The PDK used here is IHP SG13G2 with a modified .lib file: the timing, capacitance and power values were changed, while the .lef, .gds and wire RC files are unchanged. All results below are for the modified .lib, and differ from what the original PDK gives.

--- src/rtl/div32_iter.sv ---
// Iterative restoring divider for RV32M DIV/DIVU/REM/REMU.
// Computes one quotient bit per cycle; divide-by-zero and signed overflow finish in one cycle.
module div32_iter #(
   parameter int WIDTH = 32
) (
   input  logic             clk,
   input  logic             rst_n,
   input  logic             start,
   input  logic [1:0]       op,
   input  logic [WIDTH-1:0] a,
   input  logic [WIDTH-1:0] b,
   output logic             busy,
   output logic             done,
   output logic [WIDTH-1:0] result
);

   localparam int CW = $clog2(WIDTH) + 1;

   typedef enum logic [1:0] {
      IDLE = 2'd0,
      CALC = 2'd1,
      FIN  = 2'd2
   } state_t;

   // Two's complement negation modulo 2^WIDTH.
   function automatic logic [WIDTH-1:0] neg2c(input logic [WIDTH-1:0] v);
      return '0 - v;
   endfunction

   // 0x80000000 maps to itself, which is the correct unsigned magnitude.
   function automatic logic [WIDTH-1:0] mag(input logic [WIDTH-1:0] v, input logic sgn);
      return (sgn && v[WIDTH-1]) ? neg2c(v) : v;
   endfunction

   state_t           r_state;
   state_t           w_state_nxt;
   logic [CW-1:0]    r_cnt;
   logic [WIDTH-1:0] r_rem;
   logic [WIDTH-1:0] r_quo;
   logic [WIDTH-1:0] r_dvs;
   logic [WIDTH-1:0] r_result;
   logic             r_is_rem;
   logic             r_neg_q;
   logic             r_neg_r;

   logic             w_accept;
   logic             w_signed;
   logic             w_is_rem;
   logic             w_b_zero;
   logic             w_ovf;
   logic             w_special;
   logic [WIDTH-1:0] w_special_val;
   logic [WIDTH-1:0] w_a_mag;
   logic [WIDTH-1:0] w_b_mag;
   logic [WIDTH:0]   w_rem_sh;
   logic [WIDTH+1:0] w_diff;
   logic             w_borrow;
   logic [WIDTH-1:0] w_rem_nxt;
   logic [WIDTH-1:0] w_quo_nxt;
   logic             w_last;
   logic [WIDTH-1:0] w_fin_val;
   logic             w_unused;

   // Accept decode: start is honoured whenever the unit is not iterating.
   assign w_accept = start && (r_state != CALC);
   assign w_signed = ~op[0];
   assign w_is_rem = op[1];
   assign w_a_mag  = mag(a, w_signed);
   assign w_b_mag  = mag(b, w_signed);

   assign w_b_zero  = (b == '0);
   assign w_ovf     = w_signed && (a == {1'b1, {(WIDTH-1){1'b0}}}) && (b == '1);
   assign w_special = w_b_zero || w_ovf;

   always_comb begin
      w_special_val = '0;
      if (w_b_zero) begin
         w_special_val = w_is_rem ? a : '1;
      end else if (w_ovf) begin
         w_special_val = w_is_rem ? '0 : a;
      end
   end

   // One restoring step: shift in the next dividend bit and trial-subtract on WIDTH+1 bits.
   assign w_rem_sh  = {r_rem, r_quo[WIDTH-1]};
   assign w_diff    = {1'b0, w_rem_sh} - {2'b00, r_dvs};
   assign w_borrow  = w_diff[WIDTH+1];
   // The kept remainder is always below the divisor, so it fits in WIDTH bits.
   assign w_rem_nxt = w_borrow ? w_rem_sh[WIDTH-1:0] : w_diff[WIDTH-1:0];
   assign w_quo_nxt = {r_quo[WIDTH-2:0], ~w_borrow};
   assign w_last    = (r_cnt == CW'(WIDTH - 1));
   assign w_unused  = w_diff[WIDTH];

   always_comb begin
      w_fin_val = '0;
      if (r_is_rem) begin
         w_fin_val = r_neg_r ? neg2c(w_rem_nxt) : w_rem_nxt;
      end else begin
         w_fin_val = r_neg_q ? neg2c(w_quo_nxt) : w_quo_nxt;
      end
   end

   always_ff @(posedge clk or negedge rst_n) begin
      if (!rst_n) begin
         r_state <= IDLE;
      end else begin
         r_state <= w_state_nxt;
      end
   end

   always_comb begin
      w_state_nxt = r_state;
      case (r_state)
         IDLE, FIN: begin
            if (start) begin
               w_state_nxt = w_special ? FIN : CALC;
            end else begin
               w_state_nxt = IDLE;
            end
         end
         CALC: begin
            if (w_last) begin
               w_state_nxt = FIN;
            end
         end
         default: w_state_nxt = IDLE;
      endcase
   end

   // Datapath registers: latched on accept, stepped in CALC, result captured entering FIN.
   always_ff @(posedge clk or negedge rst_n) begin
      if (!rst_n) begin
         r_cnt    <= '0;
         r_rem    <= '0;
         r_quo    <= '0;
         r_dvs    <= '0;
         r_result <= '0;
         r_is_rem <= 1'b0;
         r_neg_q  <= 1'b0;
         r_neg_r  <= 1'b0;
      end else if (w_accept) begin
         r_cnt    <= '0;
         r_rem    <= '0;
         r_quo    <= w_a_mag;
         r_dvs    <= w_b_mag;
         r_is_rem <= w_is_rem;
         r_neg_q  <= w_signed && (a[WIDTH-1] ^ b[WIDTH-1]);
         r_neg_r  <= w_signed && a[WIDTH-1];
         if (w_special) begin
            r_result <= w_special_val;
         end
      end else if (r_state == CALC) begin
         r_cnt <= r_cnt + CW'(1);
         r_rem <= w_rem_nxt;
         r_quo <= w_quo_nxt;
         if (w_last) begin
            r_result <= w_fin_val;
         end
      end
   end

   assign busy   = (r_state == CALC);
   assign done   = (r_state == FIN);
   assign result = r_result;

endmodule

--- config.mk ---
export PLATFORM = ihp-sg13g2
export DESIGN_NAME = div32_iter
export DESIGN_NICKNAME = d
export VERILOG_FILES = /design/src/rtl/div32_iter.sv
export SDC_FILE = /design/constraint.sdc
export NUM_CORES = 1
export LEC_CHECK = 0
export BUFFER_PORTS_ARGS = -buffer_cell sg13g2_buf_2
export CAP_MARGIN = 20
export CORE_MARGIN = 22
export CORE_UTILIZATION = 63
export DETAILED_ROUTE_END_ITERATION = 6
export GPL_TIMING_DRIVEN = 0
export LIB_FILES = /design/modified/sg13g2_stdcell_typ_1p20V_25C.lib
export PLACE_DENSITY_LB_ADDON = 0.1
export SLEW_MARGIN = 20
export SYNTH_ARGS = -nofsm -noshare
export SYNTH_HDL_FRONTEND = slang
export SYNTH_SLANG_ARGS = --single-unit
export TNS_END_PERCENT = 1
--- constraint.sdc ---
create_clock -name clk -period 3.5 [get_ports clk]
set_clock_uncertainty 0.2 [all_clocks]
set_input_delay 0.7 -clock clk [delete_from_list [all_inputs] [get_ports clk]]
set_output_delay 0.7 -clock clk [all_outputs]
set_load 0.1 [all_outputs]
--- ihp-sg13g2_excerpts/config.mk ---
# Some lines of ihp-sg13g2/config.mk
# A value set with ?= is a default, which the design's own settings replace.
export DONT_USE_CELLS += \
sg13g2_lgcp_1 \
sg13g2_sighold \
sg13g2_slgcp_1 \
sg13g2_dfrbp_2
export IO_PLACER_V ?= Metal2
export IO_PLACER_H ?= Metal3
export MIN_ROUTING_LAYER    ?= Metal2
export MAX_ROUTING_LAYER    ?= Metal5
--- ihp-sg13g2_excerpts/tech.lef ---
# Some lines of ihp-sg13g2/lef/sg13g2_tech.lef
LAYER Metal1
  TYPE ROUTING ;
  DIRECTION HORIZONTAL ;
  PITCH 0.42 ;
  WIDTH 0.16 ;
END Metal1
LAYER Metal2
  TYPE ROUTING ;
  DIRECTION VERTICAL ;
  PITCH 0.48 ;
  WIDTH 0.20 ;
END Metal2
LAYER Metal3
  TYPE ROUTING ;
  DIRECTION HORIZONTAL ;
  PITCH 0.42 ;
  WIDTH 0.20 ;
END Metal3
LAYER Metal4
  TYPE ROUTING ;
  DIRECTION VERTICAL ;
  PITCH 0.48 ;
  WIDTH 0.20 ;
END Metal4
LAYER Metal5
  TYPE ROUTING ;
  DIRECTION HORIZONTAL ;
  PITCH 0.42 ;
  WIDTH 0.20 ;
END Metal5
# Some lines of ihp-sg13g2/lef/sg13g2_stdcell.lef
SITE CoreSite
  CLASS CORE ;
  SIZE 0.48 BY 3.78 ;
END CoreSite
--- ihp-sg13g2_excerpts/setRC.tcl ---
# Some lines of ihp-sg13g2/setRC.tcl
# Resistance in kohm and capacitance in pF, per um of wire. Final timing uses extracted values instead.
set_layer_rc -layer Metal2 -resistance 2.53519E-03 -capacitance 1.69121E-04
set_layer_rc -layer Metal3 -resistance 1.54329E-03 -capacitance 1.82832E-04
set_layer_rc -layer Metal4 -resistance 6.31424E-04 -capacitance 1.66454E-04
set_layer_rc -layer Metal5 -resistance 6.84051E-04 -capacitance 8.57431E-05
set_wire_rc -signal -resistance 2.07259E-03 -capacitance 1.73072E-04
set_wire_rc -clock -resistance 2.48603E-03 -capacitance 1.44812E-04
--- ihp-sg13g2_excerpts/modified/cells.lib ---
/* modified .lib (not the original values) */
/* An excerpt, not the whole library; the values are the modified ones that the flow read. Cells:
   for some kinds of gate, the type with the most total area after synthesis of run 1. It also
   covers part of the worst setup path after synthesis of run 1. Delay tables are given for some
   arcs of that path, cut to the rows and columns near its slews and loads. Of an arc's conditions,
   only those that set its delay on the path are kept. Further tables are examples, with their first
   few index points only. Everything else is left out. */
/* /design/modified/sg13g2_stdcell_typ_1p20V_25C.lib (modified) */
library (sg13g2_stdcell_typ_1p20V_25C) {
  delay_model : table_lookup;
  capacitive_load_unit (1,pf);
  leakage_power_unit : "1pW";
  time_unit : "1ns";
  voltage_unit : "1V";
  input_threshold_pct_fall : 50;
  input_threshold_pct_rise : 50;
  nom_voltage : 1.2;
  output_threshold_pct_fall : 50;
  output_threshold_pct_rise : 50;
  slew_lower_threshold_pct_fall : 20;
  slew_lower_threshold_pct_rise : 20;
  slew_upper_threshold_pct_fall : 80;
  slew_upper_threshold_pct_rise : 80;
  power_lut_template (POWER_7x7ds1) {
    variable_1 : input_transition_time;
    variable_2 : total_output_net_capacitance;
  }
  lu_table_template (TIMING_DELAY_7x7ds1) {
    variable_1 : input_net_transition;
    variable_2 : total_output_net_capacitance;
  }
  power_lut_template (passive_POWER_7x1ds1) {
    variable_1 : input_transition_time;
  }
  cell (sg13g2_a21oi_1) {
    area : 9.072;
    cell_leakage_power : 278.179;
    pin (Y) {
      direction : "output";
      function : "!((A1*A2)+B1)";
    }
    pin (A1) {
      direction : "input";
      capacitance : 0.00277281;
    }
    pin (A2) {
      direction : "input";
      capacitance : 0.00280553;
    }
    pin (B1) {
      direction : "input";
      capacitance : 0.00264803;
    }
  }
  cell (sg13g2_a221oi_1) {
    area : 14.5152;
    pin (Y) {
      direction : "output";
      function : "!((A1*A2)+(B1*B2)+C1)";
      timing () {
        related_pin : "A2";
        timing_sense : negative_unate;
        timing_type : combinational;
        when : "(A1 * B1 * !B2 * !C1)";
        cell_rise (TIMING_DELAY_7x7ds1) {
          index_1 ("0.0186, 0.0966");
          index_2 ("0.001, 0.0234");
          values ( \
            "0.107945, 0.289634", \
            "0.135488, 0.318321" \
          );
        }
      }
    }
    pin (A1) {
      direction : "input";
      capacitance : 0.00272923;
    }
    pin (A2) {
      direction : "input";
      capacitance : 0.00276227;
    }
    pin (B1) {
      direction : "input";
      capacitance : 0.00269057;
    }
    pin (B2) {
      direction : "input";
      capacitance : 0.00277894;
    }
    pin (C1) {
      direction : "input";
      capacitance : 0.00262743;
    }
  }
  cell (sg13g2_and2_1) {
    area : 9.072;
    cell_leakage_power : 227.056;
    pin (X) {
      direction : "output";
      function : "(A*B)";
      timing () {
        related_pin : "B";
        timing_sense : positive_unate;
        timing_type : combinational;
        cell_fall (TIMING_DELAY_7x7ds1) {
          index_1 ("0.0186, 0.0966");
          index_2 ("0.001, 0.0234");
          values ( \
            "0.0516136, 0.0990906", \
            "0.0817874, 0.130214" \
          );
        }
      }
    }
    pin (A) {
      direction : "input";
      capacitance : 0.00277139;
    }
    pin (B) {
      direction : "input";
      capacitance : 0.00276437;
    }
  }
  cell (sg13g2_buf_1) {
    area : 7.2576;
    cell_leakage_power : 183.126;
    pin (X) {
      direction : "output";
      function : "A";
    }
    pin (A) {
      direction : "input";
      capacitance : 0.00244446;
    }
  }
  cell (sg13g2_buf_4) {
    area : 14.5152;
    pin (X) {
      direction : "output";
      function : "A";
      timing () {
        related_pin : "A";
        timing_sense : positive_unate;
        timing_type : combinational;
        cell_fall (TIMING_DELAY_7x7ds1) {
          index_1 ("0.0186, 0.0966, 0.174");
          index_2 ("0.001, 0.0936");
          values ( \
            "0.0611957, 0.124113", \
            "0.0978482, 0.161754", \
            "0.122034, 0.187985" \
          );
        }
      }
    }
    pin (A) {
      direction : "input";
      capacitance : 0.00399832;
    }
  }
  cell (sg13g2_dfrbpq_1) {
    area : 48.9888;
    cell_leakage_power : 883.193;
    pin (Q) {
      direction : "output";
      function : "IQ";
      timing () {
        related_pin : "CLK";
        timing_sense : non_unate;
        timing_type : rising_edge;
        cell_rise (TIMING_DELAY_7x7ds1) {
          index_1 ("0.0186, 0.0966, 0.174");
          index_2 ("0.001, 0.0234");
          values ( \
            "0.151623, 0.214909", \
            "0.188067, 0.251911", \
            "0.212965, 0.276693" \
          );
        }
      }
    }
    pin (CLK) {
      direction : "input";
      capacitance : 0.00340671;
      internal_power () {
        rise_power (passive_POWER_7x1ds1) {
          index_1 ("0.0186, 0.0966, 0.174");
          values ( \
            "0.00651761, 0.00628969, 0.00630527" \
          );
        }
      }
    }
    pin (D) {
      direction : "input";
      capacitance : 0.00174613;
    }
    pin (RESET_B) {
      direction : "input";
      capacitance : 0.00625659;
    }
    ff (IQ,IQN) {
      clear : "RESET_B'";
      clocked_on : "CLK";
      next_state : "D";
    }
  }
  cell (sg13g2_inv_1) {
    area : 5.4432;
    cell_leakage_power : 128.527;
    pin (Y) {
      direction : "output";
      function : "!(A)";
      timing () {
        related_pin : "A";
        timing_sense : negative_unate;
        timing_type : combinational;
        cell_rise (TIMING_DELAY_7x7ds1) {
          index_1 ("0.0186, 0.0966, 0.174");
          index_2 ("0.001, 0.0234, 0.039");
          values ( \
            "0.0193308, 0.0798031, 0.120449", \
            "0.0374434, 0.119736, 0.162001", \
            "0.0464917, 0.151368, 0.198563" \
          );
        }
      }
    }
    pin (A) {
      direction : "input";
      capacitance : 0.0026954;
    }
  }
  cell (sg13g2_mux2_1) {
    area : 18.144;
    cell_leakage_power : 450.8;
    pin (X) {
      direction : "output";
      function : "(!S*A0)+(S*A1)";
      timing () {
        related_pin : "A0";
        timing_sense : positive_unate;
        timing_type : combinational;
        cell_rise (TIMING_DELAY_7x7ds1) {
          index_1 ("0.0186, 0.0966, 0.174");
          index_2 ("0.001, 0.0234");
          values ( \
            "0.0513233, 0.0972002", \
            "0.0743939, 0.120487", \
            "0.0900933, 0.136767" \
          );
        }
      }
    }
    pin (A0) {
      direction : "input";
      capacitance : 0.00286397;
    }
    pin (A1) {
      direction : "input";
      capacitance : 0.00297115;
    }
    pin (S) {
      direction : "input";
      capacitance : 0.00520182;
    }
  }
  cell (sg13g2_nand2_1) {
    area : 7.2576;
    cell_leakage_power : 164.929;
    pin (Y) {
      direction : "output";
      function : "!(A*B)";
      internal_power () {
        related_pin : "B";
        rise_power (POWER_7x7ds1) {
          index_1 ("0.0186, 0.0966, 0.174");
          index_2 ("0.001, 0.0234");
          values ( \
            "0.00145779, 0.00156805", \
            "0.00134379, 0.00146632", \
            "0.00143073, 0.00142023" \
          );
        }
      }
    }
    pin (A) {
      direction : "input";
      capacitance : 0.00277049;
    }
    pin (B) {
      direction : "input";
      capacitance : 0.002859;
    }
  }
  cell (sg13g2_nand3b_1) {
    area : 12.7008;
    pin (Y) {
      direction : "output";
      function : "!(!A_N*B*C)";
      timing () {
        related_pin : "B";
        timing_sense : negative_unate;
        timing_type : combinational;
        cell_fall (TIMING_DELAY_7x7ds1) {
          index_1 ("0.0186, 0.0966");
          index_2 ("0.001, 0.0234");
          values ( \
            "0.0387997, 0.13277", \
            "0.0559093, 0.155898" \
          );
        }
      }
    }
    pin (A_N) {
      direction : "input";
      capacitance : 0.00213366;
    }
    pin (B) {
      direction : "input";
      capacitance : 0.00285417;
    }
    pin (C) {
      direction : "input";
      capacitance : 0.00287025;
    }
  }
  cell (sg13g2_nor2_1) {
    area : 7.2576;
    cell_leakage_power : 185.749;
    pin (Y) {
      direction : "output";
      function : "!(A+B)";
    }
    pin (A) {
      direction : "input";
      capacitance : 0.00279743;
    }
    pin (B) {
      direction : "input";
      capacitance : 0.00268554;
    }
  }
  cell (sg13g2_nor4_1) {
    area : 10.8864;
    pin (Y) {
      direction : "output";
      function : "!(A+B+C+D)";
      timing () {
        related_pin : "A";
        timing_sense : negative_unate;
        timing_type : combinational;
        cell_rise (TIMING_DELAY_7x7ds1) {
          index_1 ("0.0186, 0.0966");
          index_2 ("0.001, 0.0234");
          values ( \
            "0.0718394, 0.237213", \
            "0.0875198, 0.253377" \
          );
        }
      }
    }
    pin (A) {
      direction : "input";
      capacitance : 0.00274781;
    }
    pin (B) {
      direction : "input";
      capacitance : 0.00276276;
    }
    pin (C) {
      direction : "input";
      capacitance : 0.00273454;
    }
    pin (D) {
      direction : "input";
      capacitance : 0.00260598;
    }
  }
  cell (sg13g2_o21ai_1) {
    area : 9.072;
    cell_leakage_power : 216.554;
    pin (Y) {
      direction : "output";
      function : "!((A1+A2)*B1)";
      timing () {
        related_pin : "A2";
        timing_sense : negative_unate;
        timing_type : combinational;
        cell_fall (TIMING_DELAY_7x7ds1) {
          index_1 ("0.0186, 0.0966");
          index_2 ("0.001, 0.0234, 0.039");
          values ( \
            "0.0224138, 0.0761936, 0.11278", \
            "0.0356624, 0.0961824, 0.133241" \
          );
        }
      }
      internal_power () {
        related_pin : "B1";
        rise_power (POWER_7x7ds1) {
          index_1 ("0.0186, 0.0966, 0.174");
          index_2 ("0.001, 0.0234");
          values ( \
            "0.00141543, 0.00184466", \
            "0.00128725, 0.0016474", \
            "0.00141118, 0.0015265" \
          );
        }
      }
    }
    pin (A1) {
      direction : "input";
      capacitance : 0.00394471;
    }
    pin (A2) {
      direction : "input";
      capacitance : 0.0039085;
    }
    pin (B1) {
      direction : "input";
      capacitance : 0.00375527;
    }
  }
  cell (sg13g2_or3_1) {
    area : 12.7008;
    cell_leakage_power : 292.615;
    pin (X) {
      direction : "output";
      function : "(A+B+C)";
    }
    pin (A) {
      direction : "input";
      capacitance : 0.00274988;
    }
    pin (B) {
      direction : "input";
      capacitance : 0.00267929;
    }
    pin (C) {
      direction : "input";
      capacitance : 0.00254726;
    }
  }
  cell (sg13g2_or4_1) {
    area : 14.5152;
    pin (X) {
      direction : "output";
      function : "(A+B+C+D)";
      timing () {
        related_pin : "C";
        timing_sense : positive_unate;
        timing_type : combinational;
        cell_fall (TIMING_DELAY_7x7ds1) {
          index_1 ("0.0186, 0.0966");
          index_2 ("0.001, 0.0234");
          values ( \
            "0.13299, 0.202302", \
            "0.153492, 0.223314" \
          );
        }
      }
    }
    pin (A) {
      direction : "input";
      capacitance : 0.00274312;
    }
    pin (B) {
      direction : "input";
      capacitance : 0.00264698;
    }
    pin (C) {
      direction : "input";
      capacitance : 0.00261225;
    }
    pin (D) {
      direction : "input";
      capacitance : 0.00252523;
    }
  }
  cell (sg13g2_xnor2_1) {
    area : 14.5152;
    cell_leakage_power : 430.435;
    pin (Y) {
      direction : "output";
      function : "!(A^B)";
      timing () {
        related_pin : "A";
        timing_sense : non_unate;
        timing_type : combinational;
        cell_rise (TIMING_DELAY_7x7ds1) {
          index_1 ("0.0186, 0.0966, 0.174");
          index_2 ("0.001, 0.0234");
          values ( \
            "0.0429729, 0.147268", \
            "0.0647309, 0.172681", \
            "0.0782473, 0.19463" \
          );
        }
      }
    }
    pin (A) {
      direction : "input";
      capacitance : 0.00522826;
    }
    pin (B) {
      direction : "input";
      capacitance : 0.00473213;
    }
  }
}
The following results are with the modified .lib, not the original.
Cells and area after synthesis of run 1, for the excerpt's cell types.
Cells by type: dfrbpq_1 (number 139, total area 6809.4 µm²); o21ai_1 (number 257, total area 2331.5 µm²); nand2_1 (number 230, total area 1669.2 µm²); xnor2_1 (number 106, total area 1538.6 µm²); buf_1 (number 145, total area 1052.4 µm²); nor2_1 (number 116, total area 841.9 µm²); a21oi_1 (number 86, total area 780.2 µm²); nand3b_1 (number 46, total area 584.2 µm²); inv_1 (number 76, total area 413.7 µm²); a221oi_1 (number 28, total area 406.4 µm²); buf_4 (number 27, total area 391.9 µm²); nor4_1 (number 27, total area 293.9 µm²); or3_1 (number 21, total area 266.7 µm²); mux2_1 (number 14, total area 254.0 µm²); and2_1 (number 21, total area 190.5 µm²); or4_1 (number 13, total area 188.7 µm²); other types (19) (number 403, total area 4395.0 µm²); total (number 1755, total area 22408.4 µm²).

Cell delays on the worst setup path before layout of run 1. No wires, ideal clock.

Path type: input -> register. Arrival at the input port: 0.7000 ns.

Arc by arc: buf_4 (arc A -> X, edge in and out fall -> fall, input slew 0.0000 ns, output load 0.0168 pF, arc delay 0.0632 ns, output arrival 0.7632 ns); nor4_1 (arc A -> Y, edge in and out fall -> rise, input slew 0.0268 ns, output load 0.0086 pF, arc delay 0.1295 ns, output arrival 0.8927 ns); nand4_1 (arc C -> Y, edge in and out rise -> fall, input slew 0.1262 ns, output load 0.0100 pF, arc delay 0.1287 ns, output arrival 1.0214 ns); nor4_2 (arc D -> Y, edge in and out fall -> rise, input slew 0.1040 ns, output load 0.0154 pF, arc delay 0.1091 ns, output arrival 1.1306 ns); nand3_1 (arc B -> Y, edge in and out rise -> fall, input slew 0.1206 ns, output load 0.0028 pF, arc delay 0.0665 ns, output arrival 1.1971 ns); buf_2 (arc A -> X, edge in and out fall -> fall, input slew 0.0413 ns, output load 0.0118 pF, arc delay 0.0845 ns, output arrival 1.2816 ns); or4_1 (arc C -> X, edge in and out fall -> fall, input slew 0.0314 ns, output load 0.0028 pF, arc delay 0.1419 ns, output arrival 1.4235 ns); buf_2 (arc A -> X, edge in and out fall -> fall, input slew 0.0331 ns, output load 0.0114 pF, arc delay 0.0802 ns, output arrival 1.5037 ns); or4_1 (arc D -> X, edge in and out fall -> fall, input slew 0.0307 ns, output load 0.0090 pF, arc delay 0.1407 ns, output arrival 1.6444 ns); nor3_1 (arc C -> Y, edge in and out fall -> rise, input slew 0.0490 ns, output load 0.0049 pF, arc delay 0.0618 ns, output arrival 1.7062 ns); nor2b_1 (arc B_N -> Y, edge in and out rise -> rise, input slew 0.0644 ns, output load 0.0029 pF, arc delay 0.0636 ns, output arrival 1.7698 ns); buf_2 (arc A -> X, edge in and out rise -> rise, input slew 0.0269 ns, output load 0.0131 pF, arc delay 0.0770 ns, output arrival 1.8468 ns); nand3b_1 (arc B -> Y, edge in and out rise -> fall, input slew 0.0379 ns, output load 0.0024 pF, arc delay 0.0491 ns, output arrival 1.8959 ns); buf_1 (arc A -> X, edge in and out fall -> fall, input slew 0.0344 ns, output load 0.0114 pF, arc delay 0.0834 ns, output arrival 1.9793 ns); nor3_2 (arc C -> Y, edge in and out fall -> rise, input slew 0.0442 ns, output load 0.0123 pF, arc delay 0.0656 ns, output arrival 2.0448 ns); o21ai_1 (arc A2 -> Y, edge in and out rise -> fall, input slew 0.0722 ns, output load 0.0082 pF, arc delay 0.0504 ns, output arrival 2.0952 ns); and2_1 (arc B -> X, edge in and out fall -> fall, input slew 0.0396 ns, output load 0.0038 pF, arc delay 0.0658 ns, output arrival 2.1610 ns); buf_4 (arc A -> X, edge in and out fall -> fall, input slew 0.0215 ns, output load 0.0204 pF, arc delay 0.0757 ns, output arrival 2.2367 ns); buf_4 (arc A -> X, edge in and out fall -> fall, input slew 0.0300 ns, output load 0.0279 pF, arc delay 0.0848 ns, output arrival 2.3216 ns); a221oi_1 (arc A2 -> Y, edge in and out fall -> rise, input slew 0.0355 ns, output load 0.0017 pF, arc delay 0.1199 ns, output arrival 2.4414 ns).

Arrival: 2.4414 ns. Data required time: 3.1671 ns. Path slack: 0.7256 ns.

The following results are with the modified .lib, not the original.
==> run_results.csv, run 1 <==
group,metric,value,unit
outcome,status,"complete, but fails checks",
outcome,violations,"fanout limit",
cts,hold_buffers,0,
setup_path,crit_slowest_cell,"buf_1",
flow_run,cap_viol_max_count,0,
power,total_power,11.3,mW
layout,fin_area,0.0257,mm^2
cts,h-tree-depth,5,
placement,dp.cells,1951,
power,p_per_area,440,mW/mm^2
synth,synth_top_area_share,30.4,%
layout,fillerInstances,1686,
synth,synth_nets,1824,
setup_path,cp_slowest_stage_delay,230,ps
timing,slew_violations,0,
cts,cts_buffers,49,
setup_path,r2r_start,"r_rem[3]$_DFFE_PN0P_",
cts,cts.clk_slew.worst_paths,30,ps
cts,tritoncts,"built",
power,p_leak,1340,nW
grt,antenna_found_initial,0,
cts,insertion_delay,380,ps
setup_path,startpoint,"r_rem[3]$_DFFE_PN0P_",
die,ios,103,
timing,relSlewSlack,86.6,%
layout,syn2layout_area_growth,14.6,%
power,vdd.ir_drop.worst,15800,uV
layout,final_nets,2071,
synth,yosys_warnings,1,
layout,layout_common_cells,"o21ai_1, buf_1, nand2_1",
setup_path,worstSetupPathType,"reg -> reg",
drt,drc,0,
drt,wl_per_cell,30.2,um
timing,finalHoldViolations,0,
placement,portBuffers,88,
cts,clock_path_buffers,3,
layout,final_util,73.7,%
die,tap_cells,0,
setup_path,arrival,3330,ps
cts,post-cts-setup-buffers,0,
layout,antenna_cells,0,
drt,dr.pass1.iters,5,
setup_path,cp_max_fo,8,
drt,vias,13445,
placement,postPlaceCellArea,0.0240,mm^2
die,die_w,233,um
die,start_util,64.3,%
grt,grt_pass1_vias,13007,
synth,ys_seq_elements,139,
placement,gp_congestion,0.552,
layout,drive_gt1_share,11.9,%
timing,rsz0062_at_grt,"no",
drt,vias_per_cell,6.69,
setup_path,worstPathRequired,3550,ps
worst_hold_path,hold_start,"result[12]$_DFFE_PN0P_",
drt,metal2_length,26.8,mm
timing,fin_tns_setup,0,ps
grt,grt_max_degree,17,
die,core,0.0349,mm^2
die,die_h,233,um
synth,synth.distinct_cells,35,
layout,final_common_cell,"o21ai_1",
timing,fmax,0.305,GHz
timing,setup_violations,0,
drt,route.metal4.wl,5.23,mm
synth,syn_inst,1755,
drt,routed_wirelength,60.7,mm
placement,dpl.hpwl,48.6,mm
drt,drt_iter0_drc,1007,
die,dieArea,0.0541,mm^2
cts,root_buffer,"buf_8",
synth,synth_area,0.0224,mm^2
timing,finalCritPeriodShare,93.7,%
setup_path,crit_chain,"buf_4 > buf_1 > nand2b_2 > a221oi_1 > or3_1 > buf_8 > buf_1 > o21ai_1 > buf_8 > a21oi_2 > o21ai_1 > buf_2 > nand2b_1 > buf_2 > buf_2 > buf_1 > buf_1 > buf_2 > nand2_1 > xnor2_1 > xnor2_1 > a221oi_1 > a21oi_1 > a21oi_1",
layout,final-instance-count-excl-fill,2011,
synth,yosysSeqAreaShare,30.4,%
grt,grt_first_pass_wirelength,91.1,mm
grt,overflow,0,
synth,synth_largest_area_cell,"dfrbpq_1",
cts,cts.sinks,139,
setup_path,end_kind,"flip-flop",
setup_path,start_kind,"flip-flop",
drt,drtAntennaViolNets,0,
worst_hold_path,min_path_type,"reg -> reg",
drt,dr_wl_metal3,27.6,mm
timing,drv_fanout,1,
grt,track_usage,14.7,%
die,rows,49,
timing,period_needed,3280,ps
synth,synthTopCellsByArea,"dfrbpq_1, o21ai_1, nand2_1, xnor2_1, buf_1",
synth,synth_area_per_cell,12.8,um^2
timing,worstMarginPinSlew,336,ps
==> synthesized netlist by cell type (all sizes together) <==
master  number
mux2        14
nand2b      64
and4         9
or4         13
and3         3
or3         21
and2        21
a22oi       33
nand3       36
nand3b      46
xor2        69
nand4       26
xnor2      106
a21o        16
inv         78
nor3        39
nand2      230
nor4        29
nor2       116
a21oi       88
buf        218
a221oi      28
dfrbpq     139
o21ai      257
nor2b       37
or2         19
==> per-stage QoR <==
stage          setup WS [ps]  hold WS, ps
3_3_place_gp             222         38.3
4_1_cts                 81.4         45.6
5_1_grt                 20.5         54.6
2_1_floorplan            726         40.7
3_5_place_dp            -325         38.3
6_report                 220         47.8
==> registers in the layout (all words and copies together) (netlist names) <==
name,cells
r_cnt,6
r_dvs,32
r_is_rem,1
r_neg_q,1
r_neg_r,1
r_quo,32
r_rem,32
r_state,2
result,32
==> path summary, 6_finish.rpt <==
| kind | end | cells past startpoint | slack [ps] |
|---|---|---|---|
| worst min-delay path | result[12]$_DFFE_PN0P_ | 2 | 50 |
| worst min register to register | result[12]$_DFFE_PN0P_ | 2 | 50 |
| min in group asynchronous | r_quo[6]$_DFFE_PN0P_ | 3 | 640 |
| worst max-delay path | result[5]$_DFFE_PN0P_ | 24 | 220 |
| max in group asynchronous | result[7]$_DFFE_PN0P_ | 6 | 1610 |
| worst max register to register | result[5]$_DFFE_PN0P_ | 24 | 220 |
==> report_power, final <==
group	total (mW)	internal [mW]	switching, mW
clock	2.16	1.47	0.690
sequential	2.10	1.90	0.203
combinational	7.04	2.33	4.72
==> logic make-up after synthesis <==
group                  after synthesis  synth area share, %
AND/OR/NAND/NOR                    709                 28.3
AO/OA/AOI/OAI                      422                 18.3
buffers and inverters              296                 10.5
XOR/XNOR                           175                 11.3
flip-flops                         139                 30.4
multiplexers                        14                 1.13
==> worst max-delay path: cells and delay by family (launching register included) <==
kind / cells / cell delay, ps
AND/OR/NAND/NOR: 4 / 310
AO/OA/AOI/OAI: 7 / 710
buffers and inverters: 11 / 1520
XOR/XNOR: 2 / 230
flip-flops: 1 / 170
==> layout make-up <==
cell class	instances	area, um^2	share of cell area (%)
multi-input cells	1320	13300	51.6
flip-flops and latches	139	6810	26.5
plain buffers	218	1930	7.53
clock buffers	60	1660	6.48
repair buffers	196	1590	6.19
inverters	78	428	1.67
==> timing repair <==
action,in CTS,in global routing
resized for setup,0,6
setup endpoints to repair,0,21
endpoints found under the hold margin,0,0
==> layer usage <==
metal   GRT usage [%]  share of wire, %
Metal5          0.753               1.8
Metal3           23.9                45
Metal2           33.7                44
Metal4           1.38               8.6
(Power assumes the default switching activity.)
==> run 2, diff against run 1 <==
- PLACE_DENSITY: unset -> 0.84
- PLACE_DENSITY_LB_ADDON: 0.1 -> unset
The following results are with the modified .lib, not the original.
==> run_results.csv, run 2 (synthesis results as in run 1) <==
group,metric,value,unit
outcome,status,"complete, but fails checks",
outcome,violations,"fanout limit",
power,p_per_area,442,mW/mm^2
worst_hold_path,min_path_type,"reg -> reg",
layout,layout_common_cells,"o21ai_1, buf_1, nand2_1",
cts,root_buffer,"buf_8",
layout,drive_gt1_share,11.9,%
grt,grt_max_degree,17,
layout,final-instance-count-excl-fill,2011,
grt,grt_pass1_vias,13061,
placement,portBuffers,88,
placement,gp_congestion,0.556,
cts,cts.clk_slew.worst_paths,30,ps
die,dieArea,0.0541,mm^2
power,power_frac_comb,62.5,%
die,tap_cells,0,
timing,drv_fanout,1,
drt,drtAntennaViolNets,0,
layout,antenna_cells,0,
layout,final_common_cell,"o21ai_1",
setup_path,worst-path-buf-inv,10,
timing,relSlewSlack,86.8,%
cts,post-cts-setup-buffers,0,
layout,final_util,73.7,%
die,core,0.0349,mm^2
grt,antenna_found_initial,0,
grt,grt_first_pass_wirelength,92.1,mm
drt,dr.pass1.iters,5,
setup_path,cp_slowest_stage_delay,200,ps
die,die_h,233,um
timing,setup_violations,0,
timing,finalCritPeriodShare,95.3,%
power,p_seq_share,18.5,%
power,p_sw_share,49.8,%
timing,worstMarginPinSlew,331,ps
timing,fmax,0.300,GHz
drt,routed_wirelength,61.1,mm
setup_path,start_kind,"flip-flop",
drt,drc,0,
power,internal_power,5.70,mW
setup_path,worstPathRequired,3530,ps
setup_path,cp_max_fo,8,
cts,tritoncts,"built",
die,ios,103,
timing,slew_violations,0,
layout,final_nets,2071,
timing,finalHoldViolations,0,
cts,clock_path_buffers,3,
power,vdd.ir_drop.worst,15800,uV
drt,wl_per_cell,30.4,um
cts,insertion_delay,380,ps
power,p_leak,1350,nW
drt,vias_per_cell,6.85,
setup_path,end_kind,"flip-flop",
cts,hold_buffers,0,
timing,period_needed,3340,ps
drt,drt_iter0_drc,1128,
die,die_w,233,um
power,clkPwrFrac,19.0,%
flow_run,cap_viol_max_count,0,
drt,vias,13783,
grt,track_usage,14.8,%
setup_path,arrival,3370,ps
power,switchingPower,5.66,mW
die,start_util,64.3,%
timing,rsz0062_at_grt,"no",
cts,cts_buffers,49,
placement,dpl.hpwl,48.5,mm
layout,syn2layout_area_growth,14.5,%
setup_path,cp_top_family,"buffers and inverters",
grt,overflow,0,
placement,dp.cells,1950,
setup_path,crit_slowest_cell,"a221oi_1",
cts,cts.sinks,139,
setup_path,worstSetupPathType,"reg -> reg",
cts,h-tree-depth,5,
die,rows,49,
## run 2: cell types whose count changed in the layout (fill, tap and decap cells not counted)
cell,before,now
nor4_2,3,2
buf_2,133,134
buf_1,249,248
nor4_1,26,27
## run 2: power groups by stage
stage | clock network [mW] | logic, mW | registers (mW)
after floorplan | 0 | 4.57 | 2.46
after global placement | 0 | 6.46 | 2.09
after detailed placement | 0 | 6.82 | 2.11
after CTS | 2.15 | 6.91 | 2.10
after global routing | 2.23 | 7.65 | 2.14
final | 2.16 | 7.10 | 2.10
## run 2: area by class of cell
cell class                 instances  area (um^2)
buffer                           218         1930
clock buffer                      60         1660
fill                            1649         9180
inverter                          78          428
multi-input combinational       1320        13200
sequential                       139         6810
timing repair buffer             196         1590
## run 2: worst register-to-register path, stage delays in order (launching register included)
cell,delay (ps)
dfrbpq_1,170
buf_4,80
buf_1,160
nand2b_2,60
a221oi_1,200
or3_1,120
buf_8,70
buf_1,150
o21ai_1,80
buf_8,90
a21oi_2,120
o21ai_1,80
buf_2,140
nand2b_1,80
buf_2,110
buf_1,190
and4_1,170
or3_1,90
and4_1,120
buf_4,90
nand4_1,80
buf_4,110
o21ai_1,60
xor2_1,100
a21oi_1,110
a221oi_1,170
## run 2: through the flow
step	hold WS, ps	worst slack (ps)	TNS [ps]	cell area (um^2)	power, mW
final	46.3	165	0	25700	11.4
after global routing	56.3	0.651	0	25700	12.0
after CTS	46.0	9.11	0	25600	11.2
after detailed placement	38.6	-246	-2960	24000	8.92
after global placement	38.7	250	0	23200	8.55
after floorplan	40.7	726	0	22400	7.03
## run 2: final timing paths
kind,from,endpoint,slack (ps),depth (start not counted)
max,r_rem[3]$_DFFE_PN0P_,result[25]$_DFFE_PN0P_,160,25
min,result[12]$_DFFE_PN0P_,result[12]$_DFFE_PN0P_,50,2
max reg2reg,r_rem[3]$_DFFE_PN0P_,result[25]$_DFFE_PN0P_,160,25
min reg2reg,result[12]$_DFFE_PN0P_,result[12]$_DFFE_PN0P_,50,2
max in group asynchronous,rst_n,r_quo[18]$_DFFE_PN0P_,1710,5
min in group asynchronous,rst_n,result[19]$_DFFE_PN0P_,690,3
## run 2: layer usage
metal / share of wire, % / wire [um] / vias to the layer above / GRT usage, %
Metal1: - / - / 6485 / -
Metal5: 1.6 / 1000 / - / 0.587
Metal2: 45 / 27300 / 6270 / 36.0
Metal3: 44 / 26700 / 966 / 23.0
Metal4: 10 / 6150 / 62 / 0.946
## run 2: what timing repair did
action / in CTS / in global routing
endpoints found under the hold margin: 0 / 0
resized for setup: 0 / 6
endpoints found under the setup margin: 0 / 21
==> run 3, diff against run 2 <==
- CORE_ASPECT_RATIO: unset -> 1.1
The following results are with the modified .lib, not the original.
==> run_results.csv, run 3 (synthesis results as in run 1) <==
group,metric,value,unit
die,ios,103,
grt,grt_pass1_vias,13104,
drt,dr.pass1.iters,5,
layout,syn2layout_area_growth,14.6,%
timing,worstMarginPinSlew,341,ps
layout,final_common_cell,"o21ai_1",
timing,setup_violations,0,
die,dieArea,0.0541,mm^2
placement,dpl.hpwl,48.7,mm
die,rows,52,
setup_path,worstSetupPathType,"reg -> reg",
timing,relSlewSlack,86.4,%
cts,insertion_delay,380,ps
setup_path,worstPathRequired,3560,ps
layout,drive_gt1_share,12.1,%
timing,worst_slack,200,ps
die,die_h,242,um
flow_run,cap_viol_max_count,0,
cts,root_buffer,"buf_8",
layout,regArea,0.00681,mm^2
grt,antenna_found_initial,0,
die,tap_cells,0,
timing,slew_violations,0,
placement,dp.cells,1950,
layout,layout_common_cells,"o21ai_1, buf_1, nand2_1",
die,start_util,63.5,%
drt,routed_wirelength,61.7,mm
placement,post-place-ws,-293,ps
timing,period_needed,3300,ps
timing,finalHoldViolations,0,
setup_path,cp_max_fo,8,
drt,vias,13980,
layout,final-instance-count-excl-fill,2010,
grt,grt_max_degree,17,
layout,multiInputGateArea,0.0132,mm^2
setup_path,end_kind,"flip-flop",
setup_path,start_kind,"flip-flop",
cts,h-tree-depth,5,
cts,tritoncts,"built",
setup_path,crit_slowest_cell,"a22oi_1",
power,p_leak,1390,nW
grt,overflow,0,
grt,track_usage,14.9,%
timing,rsz0062_at_grt,"no",
power,p_per_area,446,mW/mm^2
drt,wl_per_cell,30.7,um
outcome,violations,"fanout limit",
drt,drtAntennaViolNets,0,
placement,portBuffers,88,
drt,drt_iter0_drc,1312,
cts,post-cts-setup-buffers,0,
setup_path,crit_top_cell,"buf_2",
setup_path,crit_cells,25,
drt,vias_per_cell,6.96,
cts,cts.sinks,139,
timing,finalCritPeriodShare,94.3,%
setup_path,r2r_cells,25,
grt,grt_first_pass_wirelength,92.7,mm
cts,hold_buffers,0,
die,core,0.0353,mm^2
layout,antenna_cells,0,
layout,fillerInstances,1730,
worst_hold_path,hold_depth,2,
setup_path,arrival,3360,ps
placement,gp_congestion,0.536,
outcome,status,"complete, but fails checks",
die,die_w,224,um
layout,final_nets,2070,
power,vdd.ir_drop.worst,10700,uV
cts,cts.clk_slew.worst_paths,30,ps
cts,clock_path_buffers,3,
timing,drv_fanout,1,
drt,drc,0,
setup_path,cp_slowest_stage_delay,190,ps
setup_path,cp_top_family,"buffers and inverters",
timing,fmax,0.303,GHz
worst_hold_path,min_path_type,"reg -> reg",
setup_path,worst-path-buf-inv,12,
cts,cts_buffers,49,
-- run 3: worst paths after layout --
path	start	endpoint	slack (ps)
max	r_dvs[5]$_DFFE_PN0P_	result[8]$_DFFE_PN0P_	200
max in group asynchronous	rst_n	r_quo[17]$_DFFE_PN0P_	1630
min	result[14]$_DFFE_PN0P_	result[14]$_DFFE_PN0P_	50
min reg2reg	result[14]$_DFFE_PN0P_	result[14]$_DFFE_PN0P_	50
min in group asynchronous	rst_n	r_rem[19]$_DFFE_PN0P_	560
max reg2reg	r_dvs[5]$_DFFE_PN0P_	result[8]$_DFFE_PN0P_	200
-- run 3: per-stage QoR --
| step | utilization [%] | hold WS, ps | area, um^2 | setup TNS (ps) | total power [mW] |
|---|---|---|---|---|---|
| floorplan | - | 40.7 | 22400 | 0 | 7.03 |
| finish | 72.8 | 50.5 | 25700 | 0 | 11.5 |
| detailed placement | 68.0 | 42.3 | 24000 | -3720 | 8.94 |
| global route | 72.8 | 62.7 | 25700 | 0 | 12.1 |
| global placement | 65.8 | 38.9 | 23200 | 0 | 8.59 |
| CTS | 72.7 | 54.2 | 25700 | 0 | 11.2 |
-- run 3: tightest hold or removal path: stages, from the launching register on --
cell      delay, ps
dfrbpq_1        170
nand2_1          30
o21ai_1          30
-- run 3: routing by layer --
metal   global-route usage [%]  wire [um]  up-vias
Metal3                    20.9      24800     1061
Metal5                  0.0445        276        -
Metal1                       -          -     6498
Metal2                    37.3      27400     6387
Metal4                    3.94       9180       34
-- run 3: cell type report --
| type | count | share of cell area, % |
|---|---|---|
| inverter | 78 | 1.67 |
| sequential | 139 | 26.5 |
| buffer | 218 | 7.54 |
| clock buffer | 60 | 6.48 |
| multi-input combinational | 1320 | 51.6 |
| timing repair buffer | 195 | 6.22 |
-- run 3: timing repair --
action / CTS / global route
resized for setup: 4 / 8
pin swaps: 0 / 1
setup endpoints to repair: 8 / 26
hold endpoints to repair: 0 / 0
-- run 3: where the power goes --
part	total, mW	switching [mW]	internal [mW]
combinational	7.18	4.84	2.34
clock	2.17	0.700	1.47
sequential	2.10	0.206	1.90
total	11.5	5.74	5.71
